### src/rtl/return_stack.sv
// Return-address LIFO for call/return: push writes PC+4, pop hands the top back to fetch.
// State updates on the clk edge; pop_data/pop_valid one cycle later; refused ops set sticky flags.
module return_stack #(
   parameter int DATA_WIDTH = 32,
   parameter int DEPTH      = 16,
   parameter int ADDR_W     = 4
) (
   input  logic                  clk,
   input  logic                  rst,
   input  logic                  push,
   input  logic                  pop,
   input  logic [DATA_WIDTH-1:0] push_data,
   input  logic                  err_clr,
   output logic [DATA_WIDTH-1:0] top_data,
   output logic [DATA_WIDTH-1:0] pop_data,
   output logic                  pop_valid,
   output logic [ADDR_W:0]       count,
   output logic                  empty,
   output logic                  full,
   output logic                  overflow,
   output logic                  underflow
);

   logic [DATA_WIDTH-1:0] mem [DEPTH];
   logic [ADDR_W:0]       cnt_q;
   logic [ADDR_W-1:0]     wr_idx;
   logic [ADDR_W-1:0]     top_idx;
   logic                  push_ok;
   logic                  replace;
   logic                  pop_ok;
   logic                  ovf_set;
   logic                  unf_set;
   logic                  mem_we;
   logic [ADDR_W-1:0]     mem_idx;

   assign empty   = (cnt_q == '0);
   assign full    = (cnt_q == (ADDR_W+1)'(DEPTH));
   assign count   = cnt_q;
   assign wr_idx  = cnt_q[ADDR_W-1:0];
   assign top_idx = cnt_q[ADDR_W-1:0] - 1'b1;

   // Push+pop on a non-empty stack overwrites the top in place; on an empty
   // stack the push still lands while the pop is refused.
   assign replace = push && pop && !empty;
   assign push_ok = push && (pop ? empty : !full);
   assign pop_ok  = pop && !empty;
   assign ovf_set = push && !pop && full;
   assign unf_set = pop && empty;

   assign mem_we  = push_ok || replace;
   assign mem_idx = replace ? top_idx : wr_idx;

   assign top_data = empty ? '0 : mem[top_idx];

   always_ff @(posedge clk) begin
      if (mem_we) begin
         mem[mem_idx] <= push_data;
      end
   end

   always_ff @(posedge clk or posedge rst) begin
      if (rst) begin
         cnt_q     <= '0;
         pop_data  <= '0;
         pop_valid <= 1'b0;
         overflow  <= 1'b0;
         underflow <= 1'b0;
      end else begin
         pop_valid <= pop_ok;
         if (pop_ok) begin
            pop_data <= mem[top_idx];
         end
         if (push_ok) begin
            cnt_q <= cnt_q + 1'b1;
         end else if (pop_ok && !push) begin
            cnt_q <= cnt_q - 1'b1;
         end
         // A fresh error in the clearing cycle takes priority over the clear.
         if (ovf_set) begin
            overflow <= 1'b1;
         end else if (err_clr) begin
            overflow <= 1'b0;
         end
         if (unf_set) begin
            underflow <= 1'b1;
         end else if (err_clr) begin
            underflow <= 1'b0;
         end
      end
   end

endmodule

### config.mk
export PLATFORM = asap7
export DESIGN_NAME = return_stack
export DESIGN_NICKNAME = d
export VERILOG_FILES = /design/src/rtl/return_stack.sv
export SDC_FILE = /design/constraint.sdc
export NUM_CORES = 1
export LEC_CHECK = 0
export ABC_AREA = 0
export BUFFER_PORTS_ARGS = -buffer_cell BUFx2_ASAP7_75t_R
export CELL_PAD_IN_SITES_DETAIL_PLACEMENT = 1
export CELL_PAD_IN_SITES_GLOBAL_PLACEMENT = 1
export CORE_ASPECT_RATIO = 0.6
export CORE_MARGIN = 1
export CORE_UTILIZATION = 43
export CORNER = WC
export CTS_CLUSTER_DIAMETER = 30
export DETAILED_ROUTE_END_ITERATION = 8
export PLACE_DENSITY_LB_ADDON = 0.1
export SETUP_SLACK_MARGIN = 50.0
export SKIP_CTS_REPAIR_TIMING = 1
export SYNTH_ARGS = -nofsm -noshare
export SYNTH_HDL_FRONTEND = slang
export SYNTH_SLANG_ARGS = --single-unit
### constraint.sdc
# times in ps, capacitances in fF
create_clock -name clk -period 1240 [get_ports clk]
set_clock_uncertainty 20 [all_clocks]
set_input_delay 186 -clock clk [delete_from_list [all_inputs] [get_ports clk]]
set_output_delay 186 -clock clk [all_outputs]
set_load 1 [all_outputs]
After elaboration in Yosys (flattened, before gate mapping). Memories as Yosys holds them, arrays and structs flattened. Cells that the tools add are included. W data, S select, Z words.

Add/sub/neg operators: 3. Eq/ne operators: 1. Multiplexer cells: 10. Reductions and logical operators: 17.

Operators by type and width (count): $mux W32 (1); $mux W5 (2); $logic_and A1 B1 Y1 (8); $mux W1 (6); $reduce_bool A2 Y1 (3); $add A5 B1 Y5 const B (1); $eq A5 B5 Y1 const B (1); $logic_not A5 Y1 (1); $sub A5 B1 Y5 const B (1); $logic_not A1 Y1 (4); $mux W4 (1); $sub A4 B1 Y4 const B (1); $logic_or A1 B1 Y1 (1).

Register bits: 40. Memory bits (writable): 512. Memories: 1.

Memories: mem (words 16, width 32, read ports 1, clocked after Yosys merged registers in 0, wr ports 1, RTL line 24) `logic [DATA_WIDTH-1:0] mem [DEPTH];`.

Depth between registers and ports, before layout. Gate-level depths: netlist of run 1.

Word-level depth: 7. Gate-level depth with buffers: 11.

Least setup slack after synthesis of run 1. Ideal clock, no wire load.

Kind: register to output. Start point: register cnt_q[0] (netlist: count[0]). End point: output top_data[28]. Arrival time: 455.4 ps. Setup slack: 578.6 ps. Cell stages (with the launch flop): 9. Buffers on the path: 4. Path through: DFFASRHQNx1 BUFx4f AND3x1 BUFx3 XNOR2x2 BUFx3 BUFx2 OA211x2 OA21x2.

Longest elaborated chain between the ends: 3. Elaborated cells on any way between the ends: 4. Classes of those cells: add/sub (1); mux (1); reduce/logical (1); memory (1).

RTL lines: from (decl) (RTL line 25) `logic [ADDR_W:0] cnt_q;`; from (signal assigned) (RTL line 74) `cnt_q <= cnt_q + 1'b1;`; from (signal assigned) (RTL line 76) `cnt_q <= cnt_q - 1'b1;`; $sub A4 B1 Y4 (RTL line 40) `assign top_idx = cnt_q[ADDR_W-1:0] - 1'b1;`; $mem_v2 Z16 W32; $mux W32 (*) (RTL line 53) `assign top_data = empty ? '0 : mem[top_idx];`; to (decl) (RTL line 14) `output logic [DATA_WIDTH-1:0] top_data,`.

Every way passes the cells marked *; elsewhere a longest branch is shown, timed or not.

Final worst setup path of run 1.
Start point: register cnt_q[1] (netlist: count[1]). End point: output top_data[1].

Same word-level chain as after synthesis.

==> metrics.md, run 1 <==
| Metric | Value |
|---|---|
| Max-Cap Viols | 0 |
| Yosys reg bits | 552 |
| Num CTS Buffers | 29 |
| Min Tclk post-route | 1156 ps |
| DRC violations left | 0 |
| H-tree depth | 1 |
| Yosys warns | 1 |
| Hold endpoint | overflow |
| Slowest stage delay, CP | 165 ps |
| Worst Setup Start Kind | flip-flop |
| Routed Antenna Nets | 0 |
| Average cell area after synthesis | 0.130 µm² |
| Tot GR Track Use | 0.122 |
| Unrepaired setup endpoints after global routing | no |
| Yosys cell types | 45 |
| DRT Pass-1 Iters | 4 |
| Iteration-0 DRC Markers | 665 |
| Leak | 4190 nW |
| Crit Reg-Reg Endpoint | mem[12][28] |
| CP max FO | 33 |
| R2r setup slk | 304 ps |
| Hold path depth | 3 |
| Slowest CP cell | XNOR2x2 |
| TritonCTS clock tree | done |
| CTS Buffer Depth | 3 |
| Post-route design area | 391 µm² |
| Dpl ws | 265 ps |
| Sink Count | 552 |
| Fin util | 0.444 |
| Die width | 40.4 µm |
| Adder-cell share of the synthesized area | 0.000537 |
| Share of cells above drive strength 1 | 0.304 |
| Top cells by count, synth | NAND2x1 (541), DFFHQNx1 (512), OA21x2 (409) |
| Gate Count Post-Synth | 2933 |
| Slew @ Worst Pin | 287 ps |
| # IOs | 111 |
| Top cell type's share of synthesized area | 0.392 |
| Final setup viols | 0 |
| Port bufs | 110 |
| Crit end category | primary output |
| CP cell instances | BUFx3 -> NAND2x1 -> XNOR2x2 -> OA31x2 -> AO32x1 -> AND2x2 -> BUFx2 |
| Clock-pin slew on the worst setup and hold paths | 26 ps |
| Initial Util | 0.432 |
| Mapped Area | 380 µm² |
| Row cnt | 85 |
| IR drop worst, VDD | 2.06 mV |
| Power Dens Cells | 6070 nW/µm² |
| Critical Path RT | 1034 ps |
| Fmax | 865 MHz |
| Total die area | 1010 µm² |
| Setup CP Type | flip-flop to primary output |
| GP Congestion | 0.560 |
| Routed WL per cell | 3.35 µm |
| TNS Setup | 0 ps |
| Slew margin rel. | 0.102 |
| Hold Path Class | primary input to flip-flop |
| Hold Startpoint | err_clr |
| Reg2Reg Launch Point | count[1] |
| Share of flip-flops with an asynchronous set or reset | 0.0725 |
| PnR worst setup slack | 84.2 ps |
| HPWL after DPL | 6520 µm |
| Final hold vios | 0 |
| Synth area leader | DFFHQNx1 |
| Synth area leaders | DFFHQNx1 (39%), NAND2x1 (12%), OA21x2 (11%) |
| Seq/Total Area, Yosys | 0.432 |
| Simple-Gate Fraction of Synth Area | 0.194 |
| Area growth from synthesis to layout | 2.66% |
| Grt total ovfl | 0 |
| Vias | 27.2k |
| Pin count of the biggest net entering global routing | 65 |
| Final Cycle Share | 0.932 |
| Worst r2r path cells | 6 |
| Clk Latency, worst-skew pair | 151 ps |
| Count leader, synth | NAND2x1 |
| Compound-Gate Fraction of Synth Area | 0.269 |
| Die height | 25.0 µm |
| Hold Slack | 53.2 ps |
| Fin nets | 2932 |
| XOR/XNOR share of the synthesized area | 0.00422 |
| ANT cells | 0 |
| First-pass GRT wire length | 15100 µm |
| Main combinational cell family by area after synthesis | compound AO/OA/AOI/OAI gates |
| Multi-input gate area | 178 µm² |
| Core area | 880 µm² |
| Root Buffer | BUFx8 |
| Main synth FF type | DFFHQNx1 |
| Placed Area | 379 µm² |
| Critical path data arrival time | 950 ps |
| Number of fill cells | 5350 |
| Reg area | 164 µm² |
| Max-slew violations | 0 |
| Routed WL | 10500 µm |
| Vias per Instance | 8.68 |
| Status | finished, final reports clean |
| Vias in the first global route | 23.9k |
-- placed cells by master, fill, tap and decap left out, drive strengths merged, types with 9 or more instances in the layout --
| cell type | n |
|---|---|
| NOR2 | 9 |
| OA222 | 24 |
| NAND2 | 543 |
| TIEHI | 40 |
| DFFHQN | 512 |
| AND2 | 52 |
| INV | 362 |
| DFFASRHQN | 40 |
| OR3 | 57 |
| AOI21 | 22 |
| BUF | 208 |
| AO221 | 49 |
| OA211 | 113 |
| AO32 | 43 |
| OA21 | 409 |
| XNOR2 | 10 |
| AND3 | 139 |
| AO21 | 183 |
| OAI22 | 15 |
| OA31 | 23 |
-- power by group --
group / leakage, nW / internal (mW) / switching (mW) / total [mW]
Sequential: 1740 / 0.781 / 0.132 / 0.915
Clock: 242 / 0.149 / 0.142 / 0.292
Combinational: 2210 / 0.594 / 0.568 / 1.16
-- sequential cells by signal, summed over array words and instances, names as in the netlist --
register	cells
underflow	1
mem	512
count	5
pop_valid	1
overflow	1
pop_data	32
-- worst max-delay path by stage --
stage               startpoint            to  depth (start not counted)
finish                count[1]   top_data[1]                          7
global route          count[1]   top_data[1]                          7
CTS                   count[1]   top_data[1]                          7
detailed placement    count[1]   top_data[1]                          7
global placement      count[1]  top_data[13]                          7
floorplan             count[0]  top_data[28]                          8
-- area by class of cell --
type                       count  area share
tap                          213      0.0159
timing repair buffer         158      0.0328
tie                           40     0.00448
multi-input combinational   1754       0.455
sequential                   552       0.421
inverter                     359      0.0406
clock inverter                 3    0.000635
clock buffer                  50      0.0292
-- stage by stage --
stage               power [mW]  instances
finish                    2.37       3129
detailed placement        2.08       3076
global route              2.45       3129
global placement          2.07       3076
floorplan                 1.87       2972
CTS                       2.37       3129
-- cell families (layout without fill, tap and decap cells) --
kind of cell | after synthesis | in the layout
xor gates and xnor gates | 10 | 10
and+or+nand+nor | 831 | 831
DFF | 552 | 552
other | 1 | 40
buffers and inverters | 626 | 570
adders and majority gates | 1 | 1
AOI/OAI and AO/OA | 912 | 912
-- worst max-delay path, delay by kind of cell, from the launching register on --
family / cells / cell delay (ps)
AND/OR/NAND/NOR: 2 / 183
AO/OA/AOI/OAI: 2 / 165
XOR/XNOR: 1 / 165
flip-flops: 1 / 139
buffers and inverters: 2 / 121
-- metal layers --
metal / vias up / part of all wire / track usage / routed length [µm]
M1: 9670 / - / - / -
M2: 15800 / 0.46 / 0.338 / 4860
M3: 1608 / 0.42 / 0.221 / 4450
M4: 116 / 0.096 / 0.0261 / 1010
M7: - / 0 / 0 / 0
M5: 2 / 0.016 / 0.0124 / 170
M6: 0 / 0 / 0 / 0
(Power assumes the default switching activity.)
==> inputs of run 2 (changes only) <==
==> constraint.sdc (replaced) <==
# times in ps, capacitances in fF
create_clock -name clk -period 1257 [get_ports clk]
set_clock_uncertainty 20 [all_clocks]
set_input_delay 188.55 -clock clk [delete_from_list [all_inputs] [get_ports clk]]
set_output_delay 188.55 -clock clk [all_outputs]
set_load 1 [all_outputs]
==> run 2 against run 1 <==
  * Critical path depth increased by 1
  * Core utilization increased by 0.21 points
  * Global-route usage increased by 0.18 points
  * Hold slack got worse by 4.2 ps
  * Non-clock buffer count increased by 3
  * Clock-buffer cell count decreased by 5
  * Power about the same
  * Die area unchanged
  * Sequential power decreased by 1%
  * Largest cell class unchanged
==> metrics.md, run 2 (synthesized netlist as in run 1, its figures left out) <==
| Metric | Value |
|---|---|
| Status | finished, final reports clean |
| Tot GR Track Use | 0.124 (+0.00178) |
| Final Cycle Share | 0.901 |
| First-pass GRT wire length | 15200 µm (+1.0%) |
| Most common cell after layout, fill and taps aside | NAND2x1 |
| Commonest non-fill, non-tap cells in the layout | NAND2x1 (541), DFFHQNx1 (512), OA21x2 (409) |
| Critical Path RT | 1048 ps (+14 ps) |
| M3 WL | 4510 µm (+1.5%) |
| Slowest stage delay, CP | 140 ps (-25 ps) |
| Grt total ovfl | 0 (unchanged) |
| Worst Setup Start Kind | flip-flop |
| Vias in the first global route | 23.9k (+0.13%) |
| Reg2Reg Launch Point | count[1] |
| Slew @ Worst Pin | 301 ps (+13.8 ps) |
| Core area | 880 µm² (unchanged) |
| Min Tclk post-route | 1133 ps |
| Port bufs | 110 (unchanged) |
| Critical path data arrival time | 924 ps (-26 ps) |
| Final hold vios | 0 (unchanged) |
| Iteration-0 DRC Markers | 635 (-4.5%) |
| TritonCTS clock tree | done |
| Setup CP Type | flip-flop to primary output |
| Number of fill cells | 5357 (+0.13%) |
| Crit Reg-Reg Endpoint | mem[6][18] |
| Share of cells above drive strength 1 | 0.305 (+0.000954) |
| M2 WL | 4840 µm (-0.47%) |
| ANT cells | 0 (unchanged) |
| HPWL after DPL | 6540 µm (+0.33%) |
| Hold endpoint | underflow |
| Worst Path Buf+Inv | 3 (+1) |
| Clk Latency, worst-skew pair | 152 ps (about the same) |
| Most Crowded Layer GR | M2 |
| Row cnt | 85 (unchanged) |
| Worst r2r path cells | 6 (unchanged) |
| Initial Util | 0.432 (unchanged) |
| Routed Antenna Nets | 0 (unchanged) |
| DRT Pass-1 Iters | 6 (+2) |
| Slowest CP cell | DFFASRHQNx1 |
| CP cell instances | BUFx2 -> NAND2x1 -> NAND2x1 -> BUFx2 -> AO221x1 -> AO32x1 -> AND2x2 -> BUFx2 |
| Clock-pin slew on the worst setup and hold paths | 27 ps (about the same) |
| Total die area | 1010 µm² (unchanged) |
| Sink Count | 552 (unchanged) |
| Dpl ws | 295 ps (+29.7 ps) |
| Fmax | 883 MHz |
| Hold Startpoint | err_clr |
| Worst path most repeated cell | BUFx2 |
| Hold Path Class | primary input to flip-flop |
| Die width | 40.4 µm (unchanged) |
| Vias per Instance | 8.68 (about the same) |
| Slew margin rel. | 0.0588 (-0.0433) |
| Max-slew violations | 0 (unchanged) |
| M2 Use GR | 0.337 (-0.00128) |
| Area growth from synthesis to layout | 3.15% |
| CP max FO | 15 (-55%) |
| Die height | 25.0 µm (unchanged) |
| Routed WL | 10700 µm (+1.6%) |
| Fin nets | 2936 (+0.14%) |
| TNS Setup | 0 ps (unchanged) |
| Num CTS Buffers | 30 (+3.4%) |
| Power Dens Cells | 6040 nW/µm² (-0.42%) |
| CTS Buffer Depth | 3 (unchanged) |
| Leak | 4230 nW (+0.86%) |
| GP Congestion | 0.558 (-0.27%) |
| Hold path depth | 3 (unchanged) |
| PnR worst setup slack | 124 ps (+40.0 ps) |
| Max reg flops | 512 (unchanged) |
| Crit end category | primary output |
| M3 Use GR | 0.224 (+0.00318) |
| DRC violations left | 0 (unchanged) |
| # IOs | 111 (unchanged) |
| Largest Register | mem |
| GR Layer Usage M4 | 0.0312 (+0.00518) |
| R2r setup slk | 258 ps (-46 ps) |
| IR drop worst, VDD | 1.83 mV (-11%) |
| Max-Cap Viols | 0 (unchanged) |
| DR WL M4 | 1120 µm (+10%) |
| H-tree depth | 1 (unchanged) |
| Unrepaired setup endpoints after global routing | no |
| Root Buffer | BUFx8 |
| Pin count of the biggest net entering global routing | 68 (+4.6%) |
| Routed WL per cell | 3.40 µm (+1.5%) |
| Final setup viols | 0 (unchanged) |
| Largest delay share family, worst path | simple AND/OR/NAND/NOR gates |
| Vias | 27.2k (+0.12%) |
[run 2: cell types whose count changed in the layout (fill, tap and decap cells not counted), sizes merged]
cell / previous run / this run
BUF: 208 / 206
CKINVDC: 0 / 1
INV: 362 / 367
[run 2: how the worst max path moves through the flow]
stage	startpoint	end	slack, ps	cells after the start
after floorplan	count[0]	top_data[28]	593	8
after global placement	count[0]	top_data[9]	304	8
after detailed placement	count[0]	top_data[9]	295	8
after CTS	count[0]	top_data[9]	123	8
after global routing	count[0]	top_data[9]	89	8
final	count[0]	top_data[9]	124	8
[run 2: power breakdown]
part	internal [mW]	switching (mW)	total, mW
clock	0.168	0.147	0.315
sequential	0.770	0.131	0.903
combinational	0.587	0.564	1.15
total	1.52	0.843	2.37
[run 2: layout make-up]
class | instances | area [µm²] | area share
multi-input combinational | 1754 | 178 | 0.453
sequential | 552 | 164 | 0.419
inverter | 359 | 15.9 | 0.0404
timing repair buffer | 161 | 12.9 | 0.0329
clock buffer | 45 | 12.5 | 0.0317
tap | 213 | 6.21 | 0.0158
tie | 40 | 1.75 | 0.00446
clock inverter | 9 | 0.948 | 0.00242
[run 2: per-stage QoR]
stage / hold WS (ps) / cell area [µm²] / std cells / utilization / power (mW)
floorplan: 73.6 / 382 / 2972 / - / 1.84
global placement: 75.4 / 379 / 3079 / 0.431 / 2.05
detailed placement: 75.7 / 379 / 3079 / 0.431 / 2.06
CTS: 41.1 / 392 / 3133 / 0.446 / 2.37
global route: 42.0 / 392 / 3133 / 0.446 / 2.45
finish: 49.0 / 392 / 3133 / 0.446 / 2.37
[run 2: worst register-to-register path, stage by stage, from the launching register on]
cell,delay (ps)
DFFASRHQNx1,156
BUFx5,123
NAND3x1,210
OR4x1,92
AO21x2,148
BUFx5,135
OA21x2,82
[run 2: layer usage]
metal / vias to the layer above / part of all wire
M1: 9678 / -
M2: 15700 / 0.45
M3: 1635 / 0.42
M6: 0 / 0
M4: 143 / 0.10
M7: - / 0
M5: 2 / 0.018
